$ cat config.mk
export PLATFORM = ihp-sg13g2
export DESIGN_NAME = uart_rx_sequencer
export DESIGN_NICKNAME = d
export VERILOG_FILES = /design/src/rtl/uart_rx_sequencer.sv
export SDC_FILE = /design/constraint.sdc
export NUM_CORES = 1
export LEC_CHECK = 0
export BUFFER_PORTS_ARGS = -buffer_cell sg13g2_buf_2
export CAP_MARGIN = 20
export CORE_AREA = 22 22 85 88
export DETAILED_ROUTE_END_ITERATION = 10
export DIE_AREA = 0 0 107 110
export PLACE_DENSITY = 0.57
export SYNTH_ARGS = -nofsm -noshare
export SYNTH_HDL_FRONTEND = slang
export SYNTH_SLANG_ARGS = --single-unit
$ cat constraint.sdc
create_clock -name clock_i -period 1.45 [get_ports clock_i]
set_input_delay 0.145 -clock clock_i [delete_from_list [all_inputs] [get_ports clock_i]]
set_output_delay 0.145 -clock clock_i [all_outputs]
set_load 0.1 [all_outputs]
$ cat src/rtl/uart_rx_sequencer.sv
// ============================================================================
// Module   : uart_rx_sequencer
// Brief    : UART receive oversampling control FSM. Qualifies the start bit,
//            strobes the Rx datapath at bit centres and presents frame status.
//            Optional parity stage: define UART_RX_PARITY_EN.
// Revision : 1.0 - initial release
// ============================================================================
`timescale 1ns/1ps
`default_nettype none

module uart_rx_sequencer #(
  parameter int OVERSAMPLE = 16,
  parameter int DATA_BITS  = 8
) (
  input  logic clock_i,
  input  logic reset_i,
  input  logic baud_tick_i,
  input  logic rxd_sync_i,
  input  logic parity_error_i,
  input  logic rx_ack_i,
  output logic rx_shift_o,
  output logic parity_load_o,
  output logic check_stop_o,
  output logic rx_valid_o,
  output logic rx_perr_o,
  output logic rx_ferr_o,
  output logic rx_overrun_o,
  output logic busy_o
);

  localparam int C_OS_W = $clog2(OVERSAMPLE);
  localparam int C_BC_W = $clog2(DATA_BITS + 1);
  localparam logic [C_OS_W-1:0] C_OS_MID  = C_OS_W'(OVERSAMPLE / 2 - 1);
  localparam logic [C_OS_W-1:0] C_OS_LAST = C_OS_W'(OVERSAMPLE - 1);
  localparam logic [C_OS_W-1:0] C_OS_ONE  = C_OS_W'(1);
  localparam logic [C_BC_W-1:0] C_BC_LAST = C_BC_W'(DATA_BITS - 1);
  localparam logic [C_BC_W-1:0] C_BC_ONE  = C_BC_W'(1);

  localparam logic [2:0] C_IDLE      = 3'd0;
  localparam logic [2:0] C_START     = 3'd1;
  localparam logic [2:0] C_DATA      = 3'd2;
`ifdef UART_RX_PARITY_EN
  localparam logic [2:0] C_PARITY    = 3'd3;
  localparam logic [2:0] C_PERR_WAIT = 3'd4;
`endif
  localparam logic [2:0] C_STOP      = 3'd5;
  localparam logic [2:0] C_DONE      = 3'd6;

  logic [2:0]        state_q, state_d;
  logic              armed_q, armed_d;
  logic [C_OS_W-1:0] os_cnt_q, os_cnt_d;
  logic [C_BC_W-1:0] bit_cnt_q, bit_cnt_d;
  logic              ferr_q, ferr_d;
  logic              rx_valid_q, rx_valid_d;
  logic              rx_ferr_q, rx_ferr_d;
  logic              rx_overrun_q, rx_overrun_d;
`ifdef UART_RX_PARITY_EN
  logic              perr_q, perr_d;
  logic              rx_perr_q, rx_perr_d;
`endif

  logic w_bit_end;
  assign w_bit_end = baud_tick_i && (os_cnt_q == C_OS_LAST);

  always_ff @(posedge clock_i or posedge reset_i) begin
    if (reset_i) begin
      state_q      <= C_IDLE;
      armed_q      <= 1'b0;
      os_cnt_q     <= '0;
      bit_cnt_q    <= '0;
      ferr_q       <= 1'b0;
      rx_valid_q   <= 1'b0;
      rx_ferr_q    <= 1'b0;
      rx_overrun_q <= 1'b0;
`ifdef UART_RX_PARITY_EN
      perr_q       <= 1'b0;
      rx_perr_q    <= 1'b0;
`endif
    end else begin
      state_q      <= state_d;
      armed_q      <= armed_d;
      os_cnt_q     <= os_cnt_d;
      bit_cnt_q    <= bit_cnt_d;
      ferr_q       <= ferr_d;
      rx_valid_q   <= rx_valid_d;
      rx_ferr_q    <= rx_ferr_d;
      rx_overrun_q <= rx_overrun_d;
`ifdef UART_RX_PARITY_EN
      perr_q       <= perr_d;
      rx_perr_q    <= rx_perr_d;
`endif
    end
  end

  always_comb begin
    state_d      = state_q;
    armed_d      = armed_q;
    os_cnt_d     = os_cnt_q;
    bit_cnt_d    = bit_cnt_q;
    ferr_d       = ferr_q;
    rx_valid_d   = rx_valid_q;
    rx_ferr_d    = rx_ferr_q;
    rx_overrun_d = rx_overrun_q;
`ifdef UART_RX_PARITY_EN
    perr_d       = perr_q;
    rx_perr_d    = rx_perr_q;
`endif
    if (baud_tick_i) os_cnt_d = os_cnt_q + C_OS_ONE;
    if (rx_ack_i && rx_valid_q) begin
      rx_valid_d   = 1'b0;
      rx_ferr_d    = 1'b0;
      rx_overrun_d = 1'b0;
`ifdef UART_RX_PARITY_EN
      rx_perr_d    = 1'b0;
`endif
    end
    case (state_q)
      C_IDLE: begin
        os_cnt_d  = '0;
        bit_cnt_d = '0;
        if (rxd_sync_i) armed_d = 1'b1;
        if (armed_q && baud_tick_i && !rxd_sync_i) state_d = C_START;
      end
      C_START: begin
        if (baud_tick_i && (os_cnt_q == C_OS_MID)) begin
          os_cnt_d  = '0;
          bit_cnt_d = '0;
          state_d   = rxd_sync_i ? C_IDLE : C_DATA;
        end
      end
      C_DATA: begin
        if (w_bit_end) begin
          os_cnt_d  = '0;
          bit_cnt_d = bit_cnt_q + C_BC_ONE;
          if (bit_cnt_q == C_BC_LAST) begin
            bit_cnt_d = '0;
`ifdef UART_RX_PARITY_EN
            state_d   = C_PARITY;
`else
            state_d   = C_STOP;
`endif
          end
        end
      end
`ifdef UART_RX_PARITY_EN
      C_PARITY: begin
        if (w_bit_end) begin
          os_cnt_d = '0;
          state_d  = C_PERR_WAIT;
        end
      end
      // The wait clock belongs to the stop-bit period, so os_cnt carries into STOP.
      C_PERR_WAIT: begin
        perr_d  = parity_error_i;
        state_d = C_STOP;
      end
`endif
      C_STOP: begin
        if (w_bit_end) begin
          os_cnt_d = '0;
          ferr_d   = ~rxd_sync_i;
          state_d  = C_DONE;
        end
      end
      C_DONE: begin
        state_d    = C_IDLE;
        armed_d    = 1'b0;
        os_cnt_d   = '0;
        rx_valid_d = 1'b1;
        rx_ferr_d  = ferr_q;
`ifdef UART_RX_PARITY_EN
        rx_perr_d  = perr_q;
`endif
        if (rx_valid_q && !rx_ack_i) rx_overrun_d = 1'b1;
      end
      default: state_d = C_IDLE;
    endcase
  end

  always_comb begin
    rx_shift_o    = 1'b0;
    parity_load_o = 1'b0;
    check_stop_o  = 1'b0;
    busy_o        = (state_q != C_IDLE);
    case (state_q)
      C_DATA:   rx_shift_o    = w_bit_end;
`ifdef UART_RX_PARITY_EN
      C_PARITY: parity_load_o = w_bit_end;
`endif
      C_STOP:   check_stop_o  = w_bit_end;
      default:  ;
    endcase
  end

  assign rx_valid_o   = rx_valid_q;
  assign rx_ferr_o    = rx_ferr_q;
  assign rx_overrun_o = rx_overrun_q;
`ifdef UART_RX_PARITY_EN
  assign rx_perr_o    = rx_perr_q;
`else
  logic w_unused_parity;
  assign w_unused_parity = parity_error_i;
  assign rx_perr_o       = 1'b0;
`endif

endmodule

`default_nettype wire

==> flow_summary.yaml, run 1 <==
run_status:
  status: "completed"
setup_path:
  critPathLaunchType: "flop"
  cpMostUsedCell: "and4_1"
  cp_max_fo: 7
  arrival_ns: 1.17
  crit_slowest_cell: "and4_1"
  cp.depth: 3
  endpoint_kind: "output port"
  crit_path_cell_trace: "and4_1, and4_1, buf_4"
  crit_buf_inv: 1
  rr_worst_depth: 4
  worstSetupPathType: "reg -> out"
  cp.required_ns: 1.31
  worstSetupStartpoint: "os_cnt_q[0]"
  r2r_start: "os_cnt_q[0]"
  critical-path-top-delay-family: "simple AND/OR/NAND/NOR gates"
  slowest_delay_ns: 0.28
place:
  placed_cells: 108
  port_buffers: 10
  dpl_cell_area_um2: 1609
  gp_congestion: 0.4739
  dp_hpwl_um: 1865
  place_ws_ns: 0.2899
power_and_ir_drop:
  p_per_area_nw_per_um2: 643.1
  seq_power_share: 0.659
  comb_power_share: 0.187
  power.switching_mw: 0.2644
  peakVddDrop_v: 0.002150
  p_clk_frac: 0.154
  sw_frac_of_total: 0.2477
  intPower_mw: 0.8031
  power_leakage_nw: 153.6
sta:
  setup_violations: 0
  fmax_ghz: 0.7596
  min_period_ns: 1.316
  hold_viol: 0
  tightest_slew_ns: 0.2183
  fin_tns_setup_ns: 0
  fin_skew_ns: 0.008208
  finalMaxSlewViolations: 0
  drv_fanout: 0
  fin_crit_sh: 0.9079
  setup_ws_ns: 0.1336
  rsz0062_at_grt: "false"
  relSlewSlack: 0.9130
routing:
  postRouteAntennaNets: 0
  routed_via_density: 5.858
  drtPass1Iterations: 4
  num_vias: 662
  wl_metal3_um: 1079
  routedWlPerCell_um: 21.75
  wl_metal4_um: 26
  drt_iter0_markers: 45
  top_layer_used: "Metal4"
  wl_metal2_um: 1352
  totalWireLength_um: 2458
  route.detailed.drc: 0
cts:
  ctsHoldBuffers: 0
  cts_resized: 0
  clk_pin_slew_ns: 0.05
  clock-root-buffer: "buf_2"
  cts_buffer_depth: 2
  cts_tree: "built"
  cts_buffers: 5
  h-tree-depth: 2
  cts.sinks: 16
  clk_latency_ns: 0.19
  cts_setup_buffers: 0
synth:
  netlist_area_um2: 1557
  ys_ff_latch: 16
  ys_seq_area_frac: 0.5035
  yosys_warnings: 1
  avgSynthCellArea_um2: 15.72
  netlist_instances: 99
  ys_types: 24
  synth_ff_type: "dfrbpq_1"
layout:
  final_cell_mix: "dfrbpq_1 (16), buf_2 (14), nand2_1 (13)"
  fin_cells: 113
  stdcell_area_um2: 1660
  antenna_cells: 0
  drive_above_1_share: 0.1681
  mostFrequentLayoutCell: "dfrbpq_1"
  area_growth_pct: 6.644
  final_nets: 121
grt:
  grt_start_max_net_pins: 9
  globalRouteOverflowTotal: 0
  antenna_found_initial: 0
  grt_pass1_wl_um: 3996
  grtUsageTotal: 0.03289
  grt_pass1_vias: 671
min_path:
  hold_path_class: "in -> reg"
  whs_path_depth: 2
  worstHoldStart: "rx_ack_i"
floorplanning:
  ioPinCount: 14
  die_height_um: 110
  initial_utilization: 0.3853
  die_area_um2: 11770
  taps: 0
  coreArea_um2: 4041
  rows: 17
  die_width_um: 107
job:
  max_cap_violations: 0
[state kept, by name, summed over array words and instances (netlist names)]
register	flops
os_cnt_q	4
ferr_q	1
rx_ferr_o	1
armed_q	1
state_q	3
rx_overrun_o	1
bit_cnt_q	4
rx_valid_o	1
[worst reg2reg max path, delay by kind of cell (launching register included)]
family / cells / stage delay, ns
AOI/OAI and AO/OA: 1 / 0.08
DFF: 1 / 0.22
and+or+nand+nor: 3 / 0.61
[cell type report]
type / instances / area, um2
Fill cell: 259 / 2380
Inverter: 12 / 65.32
Multi-Input combinational cell: 65 / 633.2
Timing Repair Buffer: 13 / 117.9
Clock buffer: 5 / 45.36
Tie cell: 2 / 14.52
Sequential cell: 16 / 783.8
[routing by layer]
layer   vias up  global-route usage
Metal2      296             0.08047
Metal4        0                   0
Metal1      359                   -
Metal5        -                   0
Metal3        7             0.05382
[cell families after synthesis]
| logic type | synth area share |
|---|---|
| buffers and inverters | 0.08742 |
| XOR/XNOR | 0.03730 |
| AND/OR/NAND/NOR | 0.2285 |
| multiplexers | 0.03613 |
| AO/OA/AOI/OAI | 0.1025 |
| flip-flops | 0.5035 |
| other | 0.004662 |
[through the flow]
| step | hold WS [ns] | utilization | power [mW] |
|---|---|---|---|
| 6_report | 0.1107 | 0.4109 | 1.068 |
| 5_1_grt | 0.08775 | 0.4109 | 1.120 |
| 4_1_cts | 0.09626 | 0.4095 | 1.077 |
| 3_5_place_dp | 0.2590 | 0.3983 | 0.9113 |
| 3_3_place_gp | 0.2567 | 0.3983 | 0.9083 |
| 2_1_floorplan | 0.2188 | - | 0.8727 |
[cell usage after synthesis (3+ instances only)]
master	instances	share of area
a21oi_1	3	0.017
xor2_1	3	0.028
nand3_1	9	0.052
inv_1	12	0.042
nand2_1	13	0.061
o21ai_1	8	0.047
dfrbpq_1	16	0.50
a22oi_1	3	0.021
nor2_1	12	0.056
[power by group through the flow]
stage / combinational [mW] / clock (mW) / sequential [mW]
2_1_floorplan: 0.155 / 0 / 0.718
3_3_place_gp: 0.198 / 0 / 0.710
3_5_place_dp: 0.199 / 0 / 0.712
4_1_cts: 0.200 / 0.173 / 0.703
5_1_grt: 0.220 / 0.192 / 0.708
6_report: 0.199 / 0.165 / 0.703
[final timing paths]
| path | endpoint | slack (ns) |
|---|---|---|
| worst max-delay path | rx_shift_o | 0.13 |
| worst min-delay path | rx_valid_o | 0.11 |
| worst max register to register | bit_cnt_q[2] | 0.40 |
| worst min register to register | bit_cnt_q[3] | 0.27 |
| max in group asynchronous | os_cnt_q[1] | 1.01 |
| min in group asynchronous | armed_q | 0.40 |
(Power assumes the default switching activity.)
==> run 2: changes to the inputs <==
--- a/config.mk
+++ b/config.mk
@@ -8,6 +8,7 @@
 export BUFFER_PORTS_ARGS = -buffer_cell sg13g2_buf_2
 export CAP_MARGIN = 20
 export CORE_AREA = 22 22 85 88
+export CTS_BUF_LIST = sg13g2_buf_4
 export DETAILED_ROUTE_END_ITERATION = 10
 export DIE_AREA = 0 0 107 110
 export PLACE_DENSITY = 0.57
==> flow_summary.yaml, run 2 (same netlist as run 1, synthesis figures left out) <==
cts:
  h-tree-depth: 2
  cts.sinks: 16
  ctsHoldBuffers: 0
  cts_setup_buffers: 0
  clock-root-buffer: "buf_4"
  cts_buffer_depth: 2
  clk_latency_ns: 0.18
  cts_resized: 0
  clk_pin_slew_ns: 0.04
  cts_tree: "built"
  cts_buffers: 5
setup_path:
  cp.required_ns: 1.31
  worstSetupPathType: "reg -> out"
  endpoint_kind: "output port"
  cp_max_fo: 7
  arrival_ns: 1.19
  critPathLaunchType: "flop"
sta:
  min_period_ns: 1.338
  fin_tns_setup_ns: 0
  fmax_ghz: 0.7473
  rsz0062_at_grt: "false"
  timing.hold.ws_ns: 0.1164
  setup_violations: 0
  drv_fanout: 0
  relSlewSlack: 0.9132
  hold_viol: 0
  fin_skew_ns: 0.004447
  fin_crit_sh: 0.9228
  setup_ws_ns: 0.1119
  tightest_slew_ns: 0.2177
  finalMaxSlewViolations: 0
floorplanning:
  taps: 0
  rows: 17
  ioPinCount: 14
  die_height_um: 110
  die_area_um2: 11770
  initial_utilization: 0.3853
  die_width_um: 107
  coreArea_um2: 4041
grt:
  globalRouteOverflowTotal: 0
  antenna_found_initial: 0
  grt_pass1_vias: 671
  grt_start_max_net_pins: 9
  grtUsageTotal: 0.03316
  grt_pass1_wl_um: 4010
job:
  max_cap_violations: 0
layout:
  antenna_cells: 0
  fin_util: 0.4163
  final_nets: 121
  area_growth_pct: 8.042
  biggestRegsByFlops: "bit_cnt_q: 4 flops, os_cnt_q: 4 flops, state_q: 3 flops"
  multi_input_area_um2: 633.2
  mostFrequentLayoutCell: "dfrbpq_1"
  drive_above_1_share: 0.1681
  fin_cells: 113
  fillers: 255
  final_cell_mix: "dfrbpq_1 (16), nand2_1 (13), inv_1 (12)"
  stdcell_area_um2: 1682
  seqCellArea_um2: 783.8
routing:
  routed_via_density: 5.832
  totalWireLength_um: 2441
  num_vias: 659
  drt_iter0_markers: 38
  postRouteAntennaNets: 0
  drtPass1Iterations: 4
  routedWlPerCell_um: 21.60
  route.detailed.drc: 0
place:
  port_buffers: 10
  placed_cells: 108
  place_ws_ns: 0.2899
  dp_hpwl_um: 1865
  dpl_cell_area_um2: 1609
  gp_congestion: 0.4739
power_and_ir_drop:
  peakVddDrop_v: 0.001842
  p_per_area_nw_per_um2: 672.7
  finalPower_mw: 1.132
  power_leakage_nw: 153.4
run_status:
  status: "completed"
min_path:
  hold_path_class: "in -> reg"
run 2: cell type report:
| type | instances | area share |
|---|---|---|
| tie | 2 | 0.008630 |
| multi-input combinational | 65 | 0.3765 |
| timing repair buffer | 13 | 0.06688 |
| inverter | 12 | 0.03883 |
| sequential | 16 | 0.4660 |
| clock buffer | 5 | 0.04315 |
run 2: per-layer routing:
metal	track usage	wire [um]
Metal2	0.08047	1351
Metal3	0.05478	1073
Metal4	0	15
Metal5	0	0
run 2: path summary, 6_finish.rpt:
check                             start            to  slack (ns)  cells past startpoint
max                         os_cnt_q[0]    rx_shift_o        0.11                      3
min                            rx_ack_i    rx_valid_o        0.12                      2
max reg2reg                 os_cnt_q[0]  bit_cnt_q[2]        0.42                      4
min reg2reg                bit_cnt_q[3]  bit_cnt_q[3]        0.26                      2
max in group asynchronous       reset_i   os_cnt_q[1]        1.01                      3
min in group asynchronous       reset_i       armed_q        0.41                      3
run 2: critical path, stage by stage, from the launching register on:
cell      delay, ns
dfrbpq_1       0.21
and4_1         0.26
and4_1         0.28
buf_2          0.25
run 2: report_power, final:
part / internal (mW) / switching, mW
clock network: 0.126 / 0.100
logic: 0.0678 / 0.132
registers: 0.670 / 0.0360
==> run 3: changes to the inputs <==
--- a/config.mk
+++ b/config.mk
@@ -11,7 +11,8 @@
 export CTS_BUF_LIST = sg13g2_buf_4
 export DETAILED_ROUTE_END_ITERATION = 10
 export DIE_AREA = 0 0 107 110
-export PLACE_DENSITY = 0.57
+export PLACE_DENSITY = 0.59
+export SLEW_MARGIN = 20
 export SYNTH_ARGS = -nofsm -noshare
 export SYNTH_HDL_FRONTEND = slang
 export SYNTH_SLANG_ARGS = --single-unit
==> constraint.sdc (replaced) <==
create_clock -name clock_i -period 1.1 [get_ports clock_i]
set_input_delay 0.11 -clock clock_i [delete_from_list [all_inputs] [get_ports clock_i]]
set_output_delay 0.11 -clock clock_i [all_outputs]
set_load 0.1 [all_outputs]
==> flow_summary.yaml, run 3 (same netlist as run 1, synthesis figures left out) <==
setup_path:
  slowest_delay_ns: 0.23
  reg2reg_to: "bit_cnt_q[0]"
  critical-path-top-delay-family: "simple AND/OR/NAND/NOR gates"
  cp_max_fo: 4
  reg2reg_slack_ns: 0.08
  rr_worst_depth: 6
  crit_buf_inv: 1
  r2r_start: "os_cnt_q[2]"
  cp-endpoint: "rx_shift_o"
  worstSetupStartpoint: "os_cnt_q[2]"
  critPathLaunchType: "flop"
  arrival_ns: 0.93
  crit_slowest_cell: "and4_2"
  worstSetupPathType: "reg -> out"
  cp.required_ns: 0.99
  crit_path_cell_trace: "and4_1, and4_2, buf_16"
  cp.depth: 3
  endpoint_kind: "output port"
layout:
  biggestRegsByFlops: "bit_cnt_q: 4 flops, os_cnt_q: 4 flops, state_q: 3 flops"
  fin_cells: 122
  final_nets: 130
  fillers: 256
  antenna_cells: 0
  final_cell_mix: "dfrbpq_1 (13), inv_1 (12), nand2_1 (12), buf_1 (12), nor2_1 (11)"
  fin_util: 0.4490
  stdcell_area_um2: 1814
  area_growth_pct: 16.55
  mostFrequentLayoutCell: "dfrbpq_1"
  drive_above_1_share: 0.1967
cts:
  cts_tree: "built"
  cts.sinks: 16
  cts_buffers: 5
  h-tree-depth: 2
  clk_pin_slew_ns: 0.03
  clock-root-buffer: "buf_4"
  clk_latency_ns: 0.18
  cts_buffer_depth: 2
floorplanning:
  die_width_um: 107
  initial_utilization: 0.3853
  rows: 17
  taps: 0
  die_area_um2: 11770
  ioPinCount: 14
  die_height_um: 110
  coreArea_um2: 4041
sta:
  min_period_ns: 1.039
  fin_skew_ns: 0.003903
  drv_fanout: 0
  setup_ws_ns: 0.06108
  hold_viol: 0
  setup_violations: 0
  relSlewSlack: 0.9142
  tightest_slew_ns: 0.2151
  finalMaxSlewViolations: 0
  fmax_ghz: 0.9625
  fin_crit_sh: 0.9445
routing:
  routedWlPerCell_um: 21.05
  routed_via_density: 5.631
  drtPass1Iterations: 4
  route.detailed.drc: 0
  totalWireLength_um: 2568
  postRouteAntennaNets: 0
  drt_iter0_markers: 49
  num_vias: 687
grt:
  antenna_found_initial: 0
  globalRouteOverflowTotal: 0
  grt_pass1_wl_um: 4125
  grtUsageTotal: 0.03334
  grt_pass1_vias: 706
  grt_start_max_net_pins: 8
power_and_ir_drop:
  p_per_area_nw_per_um2: 834.4
  peakVddDrop_v: 0.003752
  power_leakage_nw: 145.8
place:
  gp_congestion: 0.4713
  placed_cells: 112
  port_buffers: 10
  place_ws_ns: 0.1031
  dpl_cell_area_um2: 1678
  dp_hpwl_um: 1965
min_path:
  whs_path_depth: 2
  hold_path_class: "in -> reg"
job:
  max_cap_violations: 0
run_status:
  status: "completed"
-- run 3: cell type report --
class                      count  area [um2]  area share
sequential                    16       789.3      0.4350
multi-input combinational     65       638.7      0.3520
timing repair buffer          22       234.1      0.1290
clock buffer                   5       72.58     0.04000
inverter                      12       65.32     0.03600
tie                            2       14.52    0.008000
-- run 3: power by group --
group          switching (mW)  total [mW]  internal (mW)
sequential             0.0478       0.940          0.892
combinational           0.178       0.277         0.0991
clock                   0.131       0.297          0.166
total                   0.356        1.51           1.16
-- run 3: repair_timing --
item	in CTS	in global routing
setup endpoints to repair	2	4
resized for setup	2	5
pin swaps	1	2
setup buffers	0	5
hold buffers	0	0
gates cloned	0	0
-- run 3: through the flow --
step	total power [mW]	hold WS, ns	setup TNS [ns]
2_1_floorplan	1.153	0.1838	-0.1429
3_3_place_gp	1.202	0.2572	0
3_5_place_dp	1.208	0.2672	0
4_1_cts	1.505	0.07865	0
5_1_grt	1.580	0.07604	-0.001106
6_report	1.514	0.08046	0
-- run 3: per-layer routing --
layer / track usage / routed length, um / vias up
Metal2: 0.08742 / 1475 / 298
Metal4: 0 / 17 / 0
Metal1: - / - / 383
Metal3: 0.05000 / 1075 / 6
Metal5: 0 / 0 / -
-- run 3: worst min path at each step --
stage                            start  slack (ns)      endpoint
final                         rx_ack_i        0.08    rx_valid_o
after global routing          rx_ack_i        0.08    rx_valid_o
after CTS                     rx_ack_i        0.08    rx_valid_o
after detailed placement  bit_cnt_q[3]        0.27  bit_cnt_q[3]
after global placement    bit_cnt_q[3]        0.26  bit_cnt_q[3]
after floorplan               rx_ack_i        0.18    rx_valid_o
